[src/rtl/regbank_pkg.sv]
// Shared definitions for the register-bank write path: bank geometry,
// write-port state encoding and the register address decoder.
package regbank_pkg;

  localparam int REG_AW   = 5;
  localparam int REG_DW   = 32;
  localparam int NUM_REGS = 32;
  localparam logic [REG_AW-1:0] REG_ZERO = '0;

  typedef enum logic {
    ST_IDLE,
    ST_ISSUE
  } wr_state_e;

  function automatic logic [NUM_REGS-1:0] onehot_reg(input logic [REG_AW-1:0] addr);
    logic [NUM_REGS-1:0] dec;
    dec       = '0;
    dec[addr] = 1'b1;
    return dec;
  endfunction

endpackage

[src/rtl/regbank_write_arbiter_if.sv]
// Requester handshake plus bank write port of the shared register-bank writer.
// The slave modport is the arbiter; the master modport is its environment.
interface regbank_write_arbiter_if #(
  parameter int NUM_REQ = 2,
  parameter int AW      = 5,
  parameter int DW      = 32
);
  import regbank_pkg::*;

  logic [NUM_REQ-1:0]    req_valid;
  logic [NUM_REQ-1:0]    req_ready;
  logic [NUM_REQ*AW-1:0] req_addr;
  logic [NUM_REQ*DW-1:0] req_data;
  logic                  RegWrite;
  logic [AW-1:0]         write_register;
  logic [DW-1:0]         write_data;
  logic [1:0]            grant_id;
  logic [NUM_REGS-1:0]   pending_mask;

  modport master (
    output req_valid, req_addr, req_data,
    input  req_ready, RegWrite, write_register, write_data, grant_id, pending_mask
  );

  modport slave (
    input  req_valid, req_addr, req_data,
    output req_ready, RegWrite, write_register, write_data, grant_id, pending_mask
  );
endinterface

[src/rtl/regbank_write_arbiter_rr_arbiter.sv]
// Round-robin arbiter: one-hot grant starting the search at the pointer,
// pointer moves one past the winner on every grant.
module rr_arbiter #(
  parameter int NUM_REQ = 2
) (
  input  logic               clk,
  input  logic               rst_n,
  input  logic               en_i,
  input  logic [NUM_REQ-1:0] req_i,
  output logic [NUM_REQ-1:0] grant_o,
  output logic [1:0]         grant_idx_o
);

  localparam int PW = 2;

  logic [PW-1:0]      ptr_q;
  logic [PW-1:0]      ptr_d;
  logic [NUM_REQ-1:0] grant;
  logic [PW-1:0]      grant_idx;
  logic               found;

  always_comb begin
    grant     = '0;
    grant_idx = '0;
    ptr_d     = ptr_q;
    found     = 1'b0;
    for (int off = 0; off < NUM_REQ; off++) begin
      for (int i = 0; i < NUM_REQ; i++) begin
        if (!found && req_i[i] && (i == (int'(ptr_q) + off) % NUM_REQ)) begin
          found     = 1'b1;
          grant[i]  = 1'b1;
          grant_idx = PW'(i);
          ptr_d     = PW'((i + 1) % NUM_REQ);
        end
      end
    end
    // A disabled arbiter grants nothing and must not advance the pointer.
    if (!en_i) begin
      grant = '0;
      ptr_d = ptr_q;
    end
  end

  always_ff @(posedge clk or negedge rst_n) begin
    if (!rst_n) ptr_q <= '0;
    else        ptr_q <= ptr_d;
  end

  assign grant_o     = grant;
  assign grant_idx_o = grant_idx;

endmodule

[src/rtl/regbank_write_arbiter.sv]
// Shares the register bank's single write port between NUM_REQ write-back
// sources; drives the bank from registers and publishes a pending-write mask.
module regbank_write_arbiter
  import regbank_pkg::*;
#(
  parameter int NUM_REQ = 2,
  parameter int AW      = 5,
  parameter int DW      = 32
) (
  input  logic                    clock,
  input  logic                    reset_n,
  regbank_write_arbiter_if.slave  bus
);

  if (NUM_REQ < 2 || NUM_REQ > 4) begin : g_bad_num_req
    $error("regbank_write_arbiter: NUM_REQ must be in 2..4");
  end
  if (AW != REG_AW) begin : g_bad_aw
    $error("regbank_write_arbiter: AW must match the register bank address width");
  end

  logic [NUM_REQ-1:0] grant;
  logic [1:0]         grant_idx;
  logic               accept;
  logic [AW-1:0]      acc_addr;
  logic [DW-1:0]      acc_data;

  wr_state_e          state_q;
  logic               regwrite_q;
  logic [AW-1:0]      wreg_q;
  logic [DW-1:0]      wdata_q;
  logic [1:0]         gid_q;
  logic [NUM_REGS-1:0] pending;

  rr_arbiter #(.NUM_REQ(NUM_REQ)) u_rr (
    .clk         (clock),
    .rst_n       (reset_n),
    .en_i        (reset_n),
    .req_i       (bus.req_valid),
    .grant_o     (grant),
    .grant_idx_o (grant_idx)
  );

  assign accept = |grant;

  always_comb begin
    acc_addr = '0;
    acc_data = '0;
    for (int i = 0; i < NUM_REQ; i++) begin
      if (grant[i]) begin
        acc_addr = bus.req_addr[i*AW +: AW];
        acc_data = bus.req_data[i*DW +: DW];
      end
    end
  end

  // Output stage: a register-0 write is accepted and tracked but never enabled.
  always_ff @(posedge clock or negedge reset_n) begin
    if (!reset_n) begin
      state_q    <= ST_IDLE;
      regwrite_q <= 1'b0;
      wreg_q     <= '0;
      wdata_q    <= '0;
      gid_q      <= '0;
    end else begin
      if (accept) begin
        regwrite_q <= (acc_addr != AW'(REG_ZERO));
        wreg_q     <= acc_addr;
        wdata_q    <= acc_data;
        gid_q      <= grant_idx;
      end
      case (state_q)
        ST_IDLE: begin
          if (accept) state_q <= ST_ISSUE;
        end
        ST_ISSUE: begin
          if (!accept) begin
            state_q    <= ST_IDLE;
            regwrite_q <= 1'b0;
          end
        end
      endcase
    end
  end

  // Requests are invisible to hazard logic while the block is held in reset.
  always_comb begin
    pending = '0;
    if (reset_n) begin
      for (int i = 0; i < NUM_REQ; i++) begin
        if (bus.req_valid[i]) pending = pending | onehot_reg(REG_AW'(bus.req_addr[i*AW +: AW]));
      end
    end
    if (regwrite_q) pending = pending | onehot_reg(REG_AW'(wreg_q));
    pending[0] = 1'b0;
  end

  assign bus.req_ready      = grant;
  assign bus.RegWrite       = regwrite_q;
  assign bus.write_register = wreg_q;
  assign bus.write_data     = wdata_q;
  assign bus.grant_id       = gid_q;
  assign bus.pending_mask   = pending;

endmodule

[src/flat_wrapper.sv]
// flat-port wrapper written by rule: the top's interface ports become plain ports
module regbank_write_arbiter_flat import regbank_pkg::*;
#(
  parameter int NUM_REQ = 2,
  parameter int AW      = 5,
  parameter int DW      = 32
)
  (clock, reset_n, bus_req_valid, bus_req_addr, bus_req_data, bus_req_ready, bus_RegWrite, bus_write_register, bus_write_data, bus_grant_id, bus_pending_mask);
  regbank_write_arbiter_if #(.NUM_REQ(NUM_REQ), .AW(AW), .DW(DW)) bus_i ();
  input  logic clock;
  input  logic reset_n;
  input wire logic [$bits(bus_i.req_valid)-1:0] bus_req_valid;
  input wire logic [$bits(bus_i.req_addr)-1:0] bus_req_addr;
  input wire logic [$bits(bus_i.req_data)-1:0] bus_req_data;
  output wire logic [$bits(bus_i.req_ready)-1:0] bus_req_ready;
  output wire logic [$bits(bus_i.RegWrite)-1:0] bus_RegWrite;
  output wire logic [$bits(bus_i.write_register)-1:0] bus_write_register;
  output wire logic [$bits(bus_i.write_data)-1:0] bus_write_data;
  output wire logic [$bits(bus_i.grant_id)-1:0] bus_grant_id;
  output wire logic [$bits(bus_i.pending_mask)-1:0] bus_pending_mask;
  assign bus_i.req_valid = bus_req_valid;
  assign bus_i.req_addr = bus_req_addr;
  assign bus_i.req_data = bus_req_data;
  assign bus_req_ready = bus_i.req_ready;
  assign bus_RegWrite = bus_i.RegWrite;
  assign bus_write_register = bus_i.write_register;
  assign bus_write_data = bus_i.write_data;
  assign bus_grant_id = bus_i.grant_id;
  assign bus_pending_mask = bus_i.pending_mask;
  regbank_write_arbiter #(.NUM_REQ(NUM_REQ), .AW(AW), .DW(DW)) u_core (.clock(clock), .reset_n(reset_n), .bus(bus_i));
endmodule
[config.mk]
export PLATFORM = ihp-sg13g2
export DESIGN_NAME = regbank_write_arbiter_flat
export DESIGN_NICKNAME = d
export VERILOG_FILES = /design/src/rtl/regbank_pkg.sv /design/src/rtl/regbank_write_arbiter_if.sv /design/src/rtl/regbank_write_arbiter_rr_arbiter.sv /design/src/rtl/regbank_write_arbiter.sv /design/src/flat_wrapper.sv
export SDC_FILE = /design/constraint.sdc
export NUM_CORES = 1
export LEC_CHECK = 0
export ABC_CLOCK_PERIOD_IN_PS = 1100
export BUFFER_PORTS_ARGS = -buffer_cell sg13g2_buf_2
export CAP_MARGIN = 20
export CORE_MARGIN = 25
export CORE_UTILIZATION = 35
export CTS_CLUSTER_DIAMETER = 200
export DETAILED_ROUTE_END_ITERATION = 7
export GPL_TIMING_DRIVEN = 1
export RECOVER_POWER = 50
export SLEW_MARGIN = 40
export SYNTH_ARGS = -nofsm -noshare
export SYNTH_HDL_FRONTEND = slang
export SYNTH_HIERARCHICAL = 1
export SYNTH_SLANG_ARGS = --single-unit
[constraint.sdc]
create_clock -name clock -period 1.1 [get_ports clock]
set_clock_uncertainty 0.05 [all_clocks]
set_input_delay 0.11 -clock clock [delete_from_list [all_inputs] [get_ports clock]]
set_output_delay 0.11 -clock clock [all_outputs]
set_load 0.02 [all_outputs]
Yosys cells after proc, flatten, opt, wreduce, memory -nomap -nowiden --
Index checks and enable logic that the tools add are counted.
Word-level totals: register bits after elaboration 42
Cells by class: reductions and logical operators 19, mux-type cells 33, equal/unequal tests 1, magnitude comparators 6, bitwise operators 3, add/subtract/negate cells 1
Operators by type and width (number):
- 32-bit two-way mux | 7
- 32-bit logical NOT | 2
- 32-bit bitwise OR | 2
- 5-bit by 6-bit less-than comparator with 1-bit output, second input constant | 3
- 1-bit two-way mux | 18
- 1-bit demux with 5-bit select | 3
- 5-bit by 1-bit >= comparator with 1-bit output, second input constant | 3
- 1-bit logical AND | 10
- 5-bit two-way mux | 2
- 2-bit two-way mux | 3
- 5-bit nonzero test | 1
- 4-bit nonzero test | 1
- 1-bit logical NOT | 3
- 2-bit == test, first input constant | 1
- 2-bit AND reduction | 1
- 2-bit OR reduction | 1
- 1-bit adder, second input constant | 1
- 1-bit AND, first input constant | 1

Longest topological paths before layout --
Gate-level depths: netlist of the first run.
word-level depth 22, mapped depth 7, depth with buffers taken out 5

Hierarchy --
Netlist of the first run, hierarchy kept.
By module, submodules not included:
- regbank_write_arbiter | area an instance 5544.7 µm², instances 1, cells an instance 399, sequential area each 2008.5 µm²
- rr_arbiter | area an instance 134.2 µm², instances 1, cells an instance 11, sequential area each 49.0 µm²

Least setup slack after synthesis of the first run --
Ideal clock, no wire load.
path kind flip-flop to flip-flop, from register u_core.u_rr.ptr_q[0], to register u_core.wdata_q[0], in the netlist u_core/bus.write_data[0], period minus slack after synthesis 1093 ps, slack 7 ps, data required time 923 ps, arrival time 915 ps, cell stages (with the launch flop) 8, path buffers 3, path through dfrbpq_1 and2_1 nor2_1 buf_8 buf_8 buf_2 a21oi_1 o21ai_1
RTL lines:
- from (decl) | line regbank_write_arbiter_rr_arbiter.sv:16 | logic [PW-1:0] ptr_q;
- from (signal assigned) | line regbank_write_arbiter_rr_arbiter.sv:46 | else ptr_q <= ptr_d;
- 32-bit logical NOT | line regbank_write_arbiter_rr_arbiter.sv:29 | if (!found && req_i[i] && (i == (int'(ptr_q) + off) % NUM_REQ)) begin
- 1-bit logical AND | line regbank_write_arbiter_rr_arbiter.sv:29
- 1-bit two-way mux | line regbank_write_arbiter_rr_arbiter.sv:29
- 1-bit logical NOT | line regbank_write_arbiter_rr_arbiter.sv:29
- 1-bit logical AND (2 in series) | line regbank_write_arbiter_rr_arbiter.sv:29
- 1-bit two-way mux | line regbank_write_arbiter_rr_arbiter.sv:29
- 1-bit logical NOT | line regbank_write_arbiter_rr_arbiter.sv:29
- 1-bit logical AND (2 in series) | line regbank_write_arbiter_rr_arbiter.sv:29
- 1-bit two-way mux * | line regbank_write_arbiter_rr_arbiter.sv:29
- 2-bit two-way mux * | line regbank_write_arbiter_rr_arbiter.sv:38 | if (!en_i) begin
- via bus_req_ready[0] | line flat_wrapper.sv:15 | output wire logic [$bits(bus_i.req_ready)-1:0] bus_req_ready;
- 32-bit two-way mux (2 in series) | line regbank_write_arbiter.sv:50 | if (grant[i]) begin
- to (signal assigned) | line regbank_write_arbiter.sv:69 | wdata_q <= acc_data;
- to (decl) | line regbank_write_arbiter.sv:31 | logic [DW-1:0] wdata_q;
The timed path passes the listed nets; every way through them passes the cells marked *. A chain may end at the register's enable or synchronous reset.

Worst setup path after layout of the first run --
from register u_core.regwrite_q, in the netlist u_core/bus.RegWrite, to output bus_pending_mask[31]
Between the ends: longest elaborated chain between the ends 1
RTL lines:
- from (decl) | line regbank_write_arbiter.sv:29 | logic regwrite_q;
- from (signal assigned) | line regbank_write_arbiter.sv:67 | regwrite_q <= (acc_addr != AW'(REG_ZERO));
- 32-bit two-way mux | line regbank_write_arbiter.sv:94 | if (regwrite_q) pending = pending | onehot_reg(REG_AW'(wreg_q));
- to (decl) | line flat_wrapper.sv:20 | output wire logic [$bits(bus_i.pending_mask)-1:0] bus_pending_mask;
Every way passes these cells.

==> summary.txt, run 1 <==
Run status: finished, violations left
Violated checks: negative setup slack
Routability Congestion: 0.5717
Data arrival time at the worst-slack endpoint: 1020 ps
Required time at the endpoint of the critical path: 940 ps
Antenna-violating nets left: 0
Most frequent cells in the layout: buf_2 (141), nand3_1 (67), buf_1 (61), nand2_1 (42), a21oi_1 (38)
Vias in the first global route: 3850
Max-slew violation count: 0
Ys Warns: 5
Net Sw Power: 1.326 mW
Clock sink count: 42
Worst hold path class: input port to flip-flop
Most common library cell in the layout ignoring fill and taps: buf_2
Share of cell area taken by muxes after synthesis: 0.9585%
Hold endpoint: u_core/bus.write_data[26]$_DFFE_PN0P_
Minimum period implied by the final worst setup slack: 1182 ps
Start of the worst register-to-register path: u_core/u_rr/ptr_q[0]$_DFFE_PN0P_
Combined flip-flop and latch cell area: 2068 sq um
Area of the multi-input gates: 3130 sq um
Combinational family with the most area after synthesis: simple AND/OR/NAND/NOR gates
Number of cells on the worst hold path: 3
CTS Buffer Depth: 2
MaxCap Viol Count: 0
Detailed-routing iteration count for the pre-antenna-repair pass: 4
Well-tap cell count: 0
Initial standard-cell utilization of the core: 35.93%
Number of buffers added on ports: 150
Share of post-route cells with drive strength above 1: 32.31%
Worst setup timing slack at the placement stage: 1.343 ps
Wire length reported by the detailed router: 18.36 mm
Area growth from synthesis to layout: 49.01%
Max-fanout violation count: 0
Total power divided by cell area: 582.4 nW/um^2
First-pass GRT wire length: 26.96 mm
Switch share: 26.90%
Count of endpoints failing hold in the final timing report: 0
Area of the mapped netlist: 5679 sq um
Minimum hold slack: 17.80 ps
Yosys reg bits: 42
Routed vias/inst: 5.720
Maximum ir drop on the vdd rail: 9.870 mV
Combinational power share: 35.1%
Routed length per placed instance: 28.12 microns
Normalized max-slew margin: 86.85%
Portion of the clock cycle consumed by the worst path in the final layout: 107.4%
Internal Power: 3.602 mW
Final global-route overflow total: 0
Setup CP Type: flip-flop to output pin
Crit end category: output pin
RSZ-0062 raised after global routing: yes
Initial antenna violation count: 0
Overall fraction of global-route tracks in use: 7.637%
Number of CTS-inserted buffers: 9
Post-Syn Nets: 488
H-tree depth: 3
Synth cell types: 28
Largest net degree at the start of global routing: 9
Clk Latency, worst-skew pair: 220 ps
Fraction of power consumed by the clock network: 13.3%
Clock root cell: buf_4
GR Layer Usage Metal2: 19.16%
R2R depth: 7
Setup WS post-layout: -81.81 ps
Via count: 3735
Area of the die: 31460 sq um
R2r endpoint: u_core/bus.write_data[15]$_DFFE_PN0P_
CTS tree: built
Clock-pin slew on the worst setup and hold paths: 40 ps
Simple-gate share of the synthesized area: 40.99%
Share of power burned in registers: 51.7%
Metal4 Use GR: 0%
Maximum fanout count along the critical path: 4
Final setup violation count: 17
Fraction of the yosys area taken by sequential cells: 36.23%
Filler cells: 952
Highest Clock Rate: 846.2 MHz
Compound-gate portion of the synthesized area: 12.65%
Syn_area_per_cell: 13.85 sq um
Die X: 177.4 microns
Drc violations: 0
Transition time at the pin with the least slew margin: 329.7 ps
Synthesized instance count: 410
Worst setup SP type: flip-flop
Row count: 33
Worst min-delay path startpoint: bus_req_data[58]
Core utilization of the finished layout: 53.54%
Vertical extent of the die: 177.4 microns
Placeable core region: 15810 sq um
Area share of xor/xnor cells in the synthesized design: 0%
Final-stage net count: 727
Count of antenna diodes in the layout: 0
Metal3 track demand over resource in global routing: 12.15%
Leakage power: 519.0 nW
I/O Pins: 152
Post-detail-place hpwl: 14.54 mm
GRT Max-Usage Layer: Metal2
Register-to-register path setup slack: 0 ps
DR iter-0 viols: 240
## power groups by stage
stage / registers (mW) / clock network, mW / logic (mW)
floorplan: 2.69 / 0 / 0.690
global placement: 2.55 / 0 / 1.39
detailed placement: 2.56 / 0 / 1.42
CTS: 2.55 / 0.678 / 1.61
global route: 2.57 / 0.733 / 1.87
finish: 2.55 / 0.653 / 1.73
## worst max path at each step
stage	from	end	slack, ps	cells after the start
after floorplan	u_core/u_rr/ptr_q[0]$_DFFE_PN0P_	u_core/bus.write_data[0]$_DFFE_PN0P_	7	7
after detailed placement	u_core/u_rr/ptr_q[0]$_DFFE_PN0P_	u_core/bus.write_data[3]$_DFFE_PN0P_	1	6
final	u_core/bus.RegWrite$_DFF_PN0_	bus_pending_mask[31]	-80	6
after CTS	u_core/bus.RegWrite$_DFF_PN0_	bus_pending_mask[3]	-50	5
after global placement	reset_n	bus_pending_mask[4]	50	7
after global routing	u_core/bus.RegWrite$_DFF_PN0_	bus_pending_mask[31]	-140	6
## per-layer routing
metal   vias to the layer above  routed length (microns)
Metal3                      116                     8227
Metal5                        -                        0
Metal2                     1653                     9481
Metal1                     1966                        -
Metal4                        0                      655
## registers in the layout, summed over array words and instances (netlist names)
register,cells
u_core/state_q,1
u_core/bus.write_register,5
u_core/bus.RegWrite,1
u_core/bus.grant_id,2
u_core/u_rr/ptr_q,1
u_core/bus.write_data,32
## cells in the mapped netlist, drive strengths merged
cell type  count  area share, %
a21oi         38            6.1
a221oi         1           0.26
a22oi          3           0.57
and2           7            1.1
and3           5            1.1
and4           3           0.77
buf           38            8.5
dfrbpq        42             36
inv            4           0.38
mux2           3           0.96
nand2         44            5.6
nand2b         8            1.3
nand3         67             11
nand3b         8            1.8
nand4         25            4.8
nor2           8            1.1
nor2b         50            8.6
nor3           1           0.16
o21ai         36            5.8
or2            1           0.16
or3           10            2.2
or4            6            1.5
tielo          2           0.26
## area by class of cell
| cell class | instances | share of cell area, % |
|---|---|---|
| Timing Repair Buffer | 266 | 36.21 |
| Sequential cell | 42 | 24.44 |
| Clock buffer | 9 | 1.544 |
| Multi-Input combinational cell | 324 | 36.99 |
| Tie cell | 2 | 0.1715 |
| Inverter | 4 | 0.2573 |
| Clock inverter | 6 | 0.3859 |
## cell families (layout without fill, tap and decap cells)
group,after synthesis,after routing
multiplexers,3,3
buffers and inverters,42,285
AND/OR/NAND/NOR,243,243
flip-flops,42,42
AO/OA/AOI/OAI,78,78
other,2,2
## metrics by stage
| step | std cells | instance area [sq um] | power, mW | TNS (ps) |
|---|---|---|---|---|
| 2_1_floorplan | 410 | 5679 | 3.379 | 0 |
| 3_3_place_gp | 583 | 7141 | 3.949 | 0 |
| 3_5_place_dp | 583 | 7141 | 3.975 | 0 |
| 4_1_cts | 638 | 8043 | 4.838 | -478.3 |
| 5_1_grt | 653 | 8462 | 5.176 | -2959 |
| 6_report | 653 | 8462 | 4.929 | -539.5 |
## repair_timing
item	CTS	global route
endpoints found under the hold margin	30	0
gates resized for setup	28	45
setup buffers	10	16
hold buffers	30	0
endpoints found under the setup margin	43	63
pin swaps	38	15
## critical path, stage by stage (launching register included)
cell	delay, ps
dfrbpq_2	200
buf_1	90
buf_8	80
and4_2	180
a22oi_1	90
nand2_1	60
buf_2	100
(Power assumes the default switching activity.)
==> run 2, diff against run 1 <==
==> constraint.sdc (replaced) <==
create_clock -name clock -period 1.1 [get_ports clock]
set_clock_uncertainty 0.05 [all_clocks]
set_input_delay 0.055 -clock clock [delete_from_list [all_inputs] [get_ports clock]]
set_output_delay 0.055 -clock clock [all_outputs]
set_load 0.02 [all_outputs]
==> summary.txt, run 2 (same netlist as run 1, synthesis figures left out) <==
Transition time at the pin with the least slew margin: 343.5 ps (+13.82 ps)
Number of buffers added on ports: 150 (unchanged)
Vertical extent of the die: 177.4 microns (unchanged)
Area of the die: 31460 sq um (unchanged)
Number of flip-flops under the largest register name: 32 (unchanged)
R2r endpoint: u_core/bus.write_data[24]$_DFFE_PN0P_
RSZ-0062 raised after global routing: yes
H-tree depth: 3 (unchanged)
Start of the worst register-to-register path: u_core/u_rr/ptr_q[0]$_DFFE_PN0P_
Register-to-register path setup slack: 60 ps (+60 ps)
Minimum hold slack: 10.08 ps (-7.722 ps)
Clock sink count: 42 (unchanged)
Initial antenna violation count: 0 (unchanged)
Violated checks: negative setup slack
Area growth from synthesis to layout: 52.08%
Routed vias/inst: 5.874 (+2.7%)
Final setup violation count: 2 (-15)
Run status: finished, violations left
Minimum period implied by the final worst setup slack: 1103 ps (-78.47 ps)
Max-fanout violation count: 0 (unchanged)
DR iter-0 viols: 310 (+29%)
Initial standard-cell utilization of the core: 35.93% (unchanged)
Total power divided by cell area: 567.4 nW/um^2 (-2.6%)
Most frequent cells in the layout: buf_2 (130), buf_1 (93), nand3_1 (67), dlygate4sd3_1 (66), nand2_1 (44)
Setup CP Type: flip-flop to output pin
Maximum ir drop on the vdd rail: 8.188 mV (-17%)
Placeable core region: 15810 sq um (unchanged)
Number of CTS-inserted buffers: 9 (unchanged)
Clock root cell: buf_4
Detailed-routing iteration count for the pre-antenna-repair pass: 5 (+1)
Max-slew violation count: 0 (unchanged)
Endpoint of the worst setup timing path: bus_pending_mask[13]
Highest Clock Rate: 906.3 MHz (+7.1%)
Post-detail-place hpwl: 14.49 mm (-0.33%)
Normalized max-slew margin: 86.30% (-0.55 points)
Count of endpoints failing hold in the final timing report: 0 (unchanged)
Portion of the clock cycle consumed by the worst path in the final layout: 100.3% (-7.1 points)
Share of post-route cells with drive strength above 1: 25.47% (-6.8 points)
Overall fraction of global-route tracks in use: 8.076% (+0.44 points)
MaxCap Viol Count: 0 (unchanged)
I/O Pins: 152 (unchanged)
Vias in the first global route: 4019 (+4.4%)
Worst setup SP type: flip-flop
Maximum fanout count along the critical path: 8 (+4)
Antenna-violating nets left: 0 (unchanged)
CTS Buffer Depth: 2 (unchanged)
Leakage power: 512.7 nW (-1.2%)
Most common library cell in the layout ignoring fill and taps: buf_2
R2R depth: 7 (unchanged)
Final-stage net count: 765 (+5.2%)
Data arrival time at the worst-slack endpoint: 1000 ps (-20 ps)
Worst hold path class: input port to flip-flop
Routed length per placed instance: 28.32 microns (+0.71%)
Clock-pin slew on the worst setup and hold paths: 40 ps (about the same)
First-pass GRT wire length: 28.55 mm (+5.9%)
Clk Latency, worst-skew pair: 220 ps (about the same)
Drc violations: 0 (unchanged)
Routability Congestion: 0.5701 (-0.28%)
Worst setup timing slack at the placement stage: 20.12 ps (+18.78 ps)
Final global-route overflow total: 0 (unchanged)
CTS tree: built
Required time at the endpoint of the critical path: 1000 ps (+60 ps)
Critical Path Start: u_core/bus.write_register[3]$_DFFE_PN0P_
Row count: 33 (unchanged)
Die X: 177.4 microns (unchanged)
Setup WS post-layout: -3.337 ps (+78.47 ps)
Largest net degree at the start of global routing: 9 (unchanged)
Via count: 4059 (+8.7%)
Well-tap cell count: 0 (unchanged)
Count of antenna diodes in the layout: 0 (unchanged)
Wire length reported by the detailed router: 19.57 mm (+6.6%)
Crit end category: output pin
Worst min-delay path startpoint: bus_req_data[10]
-- run 2: cell types whose count changed in the layout (fill, tap and decap cells not counted), sizes merged --
cell / change
buf: +2
dlygate4sd3: +36
-- run 2: final cells by class --
cell class / instances / area (sq um)
Clock buffer: 9 / 130.6
Clock inverter: 6 / 32.66
Fill cell: 920 / 7171
Inverter: 4 / 21.77
Multi-Input combinational cell: 324 / 3110
Sequential cell: 42 / 2068
Tie cell: 2 / 14.52
Timing Repair Buffer: 304 / 3259
-- run 2: stage by stage --
step	cell area, sq um	std cells	power, mW	setup TNS [ps]	util, %
after global routing	8637	691	5.153	-1193	54.64
after CTS	8477	671	4.876	-15.71	53.63
after global placement	7060	582	3.926	0	44.66
after floorplan	5679	410	3.379	0	-
after detailed placement	7060	582	3.955	0	44.66
final	8637	691	4.900	-5.727	54.64
-- run 2: repair_timing --
item                       in CTS  in global routing
pin swaps                       7                 38
hold endpoints to repair       36                  1
resized for setup              23                 15
setup endpoints to repair      31                 62
setup buffers                   9                 20
hold buffers                   65                  1
-- run 2: how the worst min path moves through the flow --
stage,end,slack (ps),cells after the start
after detailed placement,u_core/bus.write_data[1]$_DFFE_PN0P_,170,3
after global placement,u_core/bus.write_data[13]$_DFFE_PN0P_,170,3
after floorplan,u_core/u_rr/ptr_q[0]$_DFFE_PN0P_,80,1
final,u_core/bus.write_data[10]$_DFFE_PN0P_,10,3
after CTS,u_core/bus.write_data[20]$_DFFE_PN0P_,1,3
after global routing,u_core/bus.write_data[10]$_DFFE_PN0P_,6,3
-- run 2: critical path: stages (launching register included) --
cell and delay (ps):
dfrbpq_2 200, nor2b_2 210, buf_1 110, nand3_1 80, nand3_1 60, buf_2 100
-- run 2: report_power, final --
part	total, mW	internal [mW]	switching [mW]
Clock	0.667	0.317	0.349
Sequential	2.54	2.43	0.115
Combinational	1.69	0.808	0.881
-- run 2: routing by layer --
layer / vias to the layer above / GRT usage, % / part of all wire (%) / routed length (microns)
Metal5: - / 0 / 0 / 0
Metal4: 0 / 0.4718 / 4.2 / 823
Metal3: 147 / 12.59 / 44 / 8647
Metal2: 1876 / 20.13 / 52 / 10100
Metal1: 2036 / - / - / -
==> run 3, diff against run 2 <==
CORE_UTILIZATION = 50   (was 35)
PLACE_DENSITY = 0.82   (was unset)
==> summary.txt, run 3 (same netlist as run 1, synthesis figures left out) <==
Most frequent cells in the layout: buf_2 (140), buf_1 (76), nand3_1 (67), dlygate4sd3_1 (63), nand2_1 (43)
Final Instance Area: 8627 sq um (-0.11%)
Row count: 27 (-18%)
Setup CP Type: flip-flop to output pin
Minimum period implied by the final worst setup slack: 1128 ps (+24.86 ps)
Leakage power: 219.4 nW (-57%)
Placeable core region: 10830 sq um (-32%)
Data arrival time at the worst-slack endpoint: 1020 ps (+20 ps)
MaxCap Viol Count: 0 (unchanged)
Highest Clock Rate: 886.4 MHz (-2.2%)
RSZ-0062 raised after global routing: yes
Vertical extent of the die: 156.6 microns (-12%)
Die X: 156.6 microns (-12%)
Area of the die: 24520 sq um (-22%)
Area growth from synthesis to layout: 51.92%
Antenna-violating nets left: 0 (unchanged)
Max-fanout violation count: 0 (unchanged)
Required time at the endpoint of the critical path: 1000 ps (about the same)
Via count: 4477 (+10%)
CTS Buffer Depth: 2 (unchanged)
Largest net degree at the start of global routing: 9 (unchanged)
Drc violations: 0 (unchanged)
Clk Latency, worst-skew pair: 220 ps (about the same)
Number of buffers added on ports: 150 (unchanged)
Initial standard-cell utilization of the core: 52.46% (+17 points)
Final-stage net count: 756 (-1.2%)
Placed Area: 7083 sq um (+0.33%)
DR iter-0 viols: 503 (+62%)
Most common library cell in the layout ignoring fill and taps: buf_2
Routed vias/inst: 6.565 (+12%)
Count of endpoints failing hold in the final timing report: 0 (unchanged)
Cell total after placement: 579 (-0.52%)
Final global-route overflow total: 0 (unchanged)
Post-detail-place hpwl: 14.19 mm (-2.1%)
Routability Congestion: 0.5731 (+0.53%)
Count of antenna diodes in the layout: 0 (unchanged)
H-tree depth: 3 (unchanged)
Worst hold path class: input port to flip-flop
Portion of the clock cycle consumed by the worst path in the final layout: 102.6% (+2.3 points)
Area of the multi-input gates: 3135 sq um (+0.82%)
Combined flip-flop and latch cell area: 2070 sq um (about the same)
Initial antenna violation count: 0 (unchanged)
Vias in the first global route: 3940 (-2.0%)
Share of post-route cells with drive strength above 1: 28.45% (+3.0 points)
Setup WS post-layout: -28.20 ps (-24.86 ps)
Clock-pin slew on the worst setup and hold paths: 40 ps (about the same)
Transition time at the pin with the least slew margin: 356.5 ps (+13.01 ps)
Normalized max-slew margin: 85.78% (-0.52 points)
Violated checks: negative setup slack
Final setup violation count: 5 (+3)
I/O Pins: 152 (unchanged)
Maximum ir drop on the vdd rail: 7.167 mV (-12%)
Worst setup timing slack at the placement stage: -26.81 ps (-46.93 ps)
Wire length reported by the detailed router: 21.09 mm (+7.7%)
Well-tap cell count: 0 (unchanged)
Max-slew violation count: 0 (unchanged)
Maximum fanout count along the critical path: 8 (unchanged)
Total power divided by cell area: 578.5 nW/um^2 (+2.0%)
Overall fraction of global-route tracks in use: 11.13% (+3.1 points)
Routed length per placed instance: 30.92 microns (+9.2%)
Number of cells in the finished layout apart from fillers: 682 (-1.3%)
Worst setup SP type: flip-flop
Detailed-routing iteration count for the pre-antenna-repair pass: 5 (unchanged)
Filler cells: 440 (-52%)
Clock sink count: 42 (unchanged)
Crit end category: output pin
Number of CTS-inserted buffers: 9 (unchanged)
Run status: finished, violations left
First-pass GRT wire length: 29.75 mm (+4.2%)
Number of flip-flops under the largest register name: 32 (unchanged)
Clock root cell: buf_4
CTS tree: built
-- run 3: cell types whose count changed in the layout (fill, tap and decap cells not counted), moves of 2 or more --
cell and delta:
dlygate4sd3_1 -3, nor2b_1 -3, nor2b_2 +3, a21oi_2 +2, a21oi_1 -2, buf_1 -17, buf_2 +10
-- run 3: area by class of cell --
type / instances / area share (%)
Clock buffer: 9 / 1.514
Clock inverter: 6 / 0.3785
Inverter: 4 / 0.2524
Multi-Input combinational cell: 324 / 36.34
Timing Repair Buffer: 295 / 37.35
Sequential cell: 42 / 24.00
Tie cell: 2 / 0.1682
-- run 3: through the flow --
stage	power (mW)	TNS, ps	hold WS, ps	utilization [%]
2_1_floorplan	3.379	0	84.10	-
3_3_place_gp	3.918	0	169.8	65.43
3_5_place_dp	3.955	-59.65	172.8	65.43
4_1_cts	4.838	-60.89	2.498	77.58
5_1_grt	5.197	-1642	9.841	79.69
6_report	4.991	-82.10	20.20	79.69
-- run 3: timing repair --
item / CTS / global route
setup endpoints to repair: 34 / 48
endpoints found under the hold margin: 34 / 0
setup buffers: 6 / 19
resized for setup: 17 / 30
pin swaps: 4 / 45
hold buffers: 63 / 0
-- run 3: worst paths after layout --
kind | from | to | slack (ps) | cells after the start
worst max-delay path | u_core/u_rr/ptr_q[0]$_DFFE_PN0P_ | bus_req_ready[1] | -30 | 5
worst min-delay path | bus_req_data[4] | u_core/bus.write_data[4]$_DFFE_PN0P_ | 20 | 3
worst max register to register | u_core/u_rr/ptr_q[0]$_DFFE_PN0P_ | u_core/bus.write_data[22]$_DFFE_PN0P_ | 0 | 8
worst min register to register | u_core/u_rr/ptr_q[0]$_DFFE_PN0P_ | u_core/u_rr/ptr_q[0]$_DFFE_PN0P_ | 270 | 2
max in group asynchronous | reset_n | u_core/bus.write_data[22]$_DFFE_PN0P_ | 190 | 4
min in group asynchronous | reset_n | u_core/u_rr/ptr_q[0]$_DFFE_PN0P_ | 230 | 2
-- run 3: report_power, final --
part / total [mW] / internal (mW) / switching [mW]
sequential: 2.56 / 2.43 / 0.129
combinational: 1.73 / 0.805 / 0.924
clock: 0.704 / 0.318 / 0.386
total: 4.99 / 3.55 / 1.44
-- run 3: per-layer routing --
layer	global-route usage (%)	wire length [microns]	share of wire, %	vias to the layer above
Metal1	-	-	-	2017
Metal2	31.11	10730	51	2067
Metal3	14.42	7957	38	383
Metal4	1.150	2344	11	10
Metal5	0	57	0.27	-
-- run 3: worst max-delay path: stages (launching register included) --
cell	delay [ps]
dfrbpq_2	200
nand2b_1	80
and3_2	190
buf_8	110
buf_1	100
buf_2	120
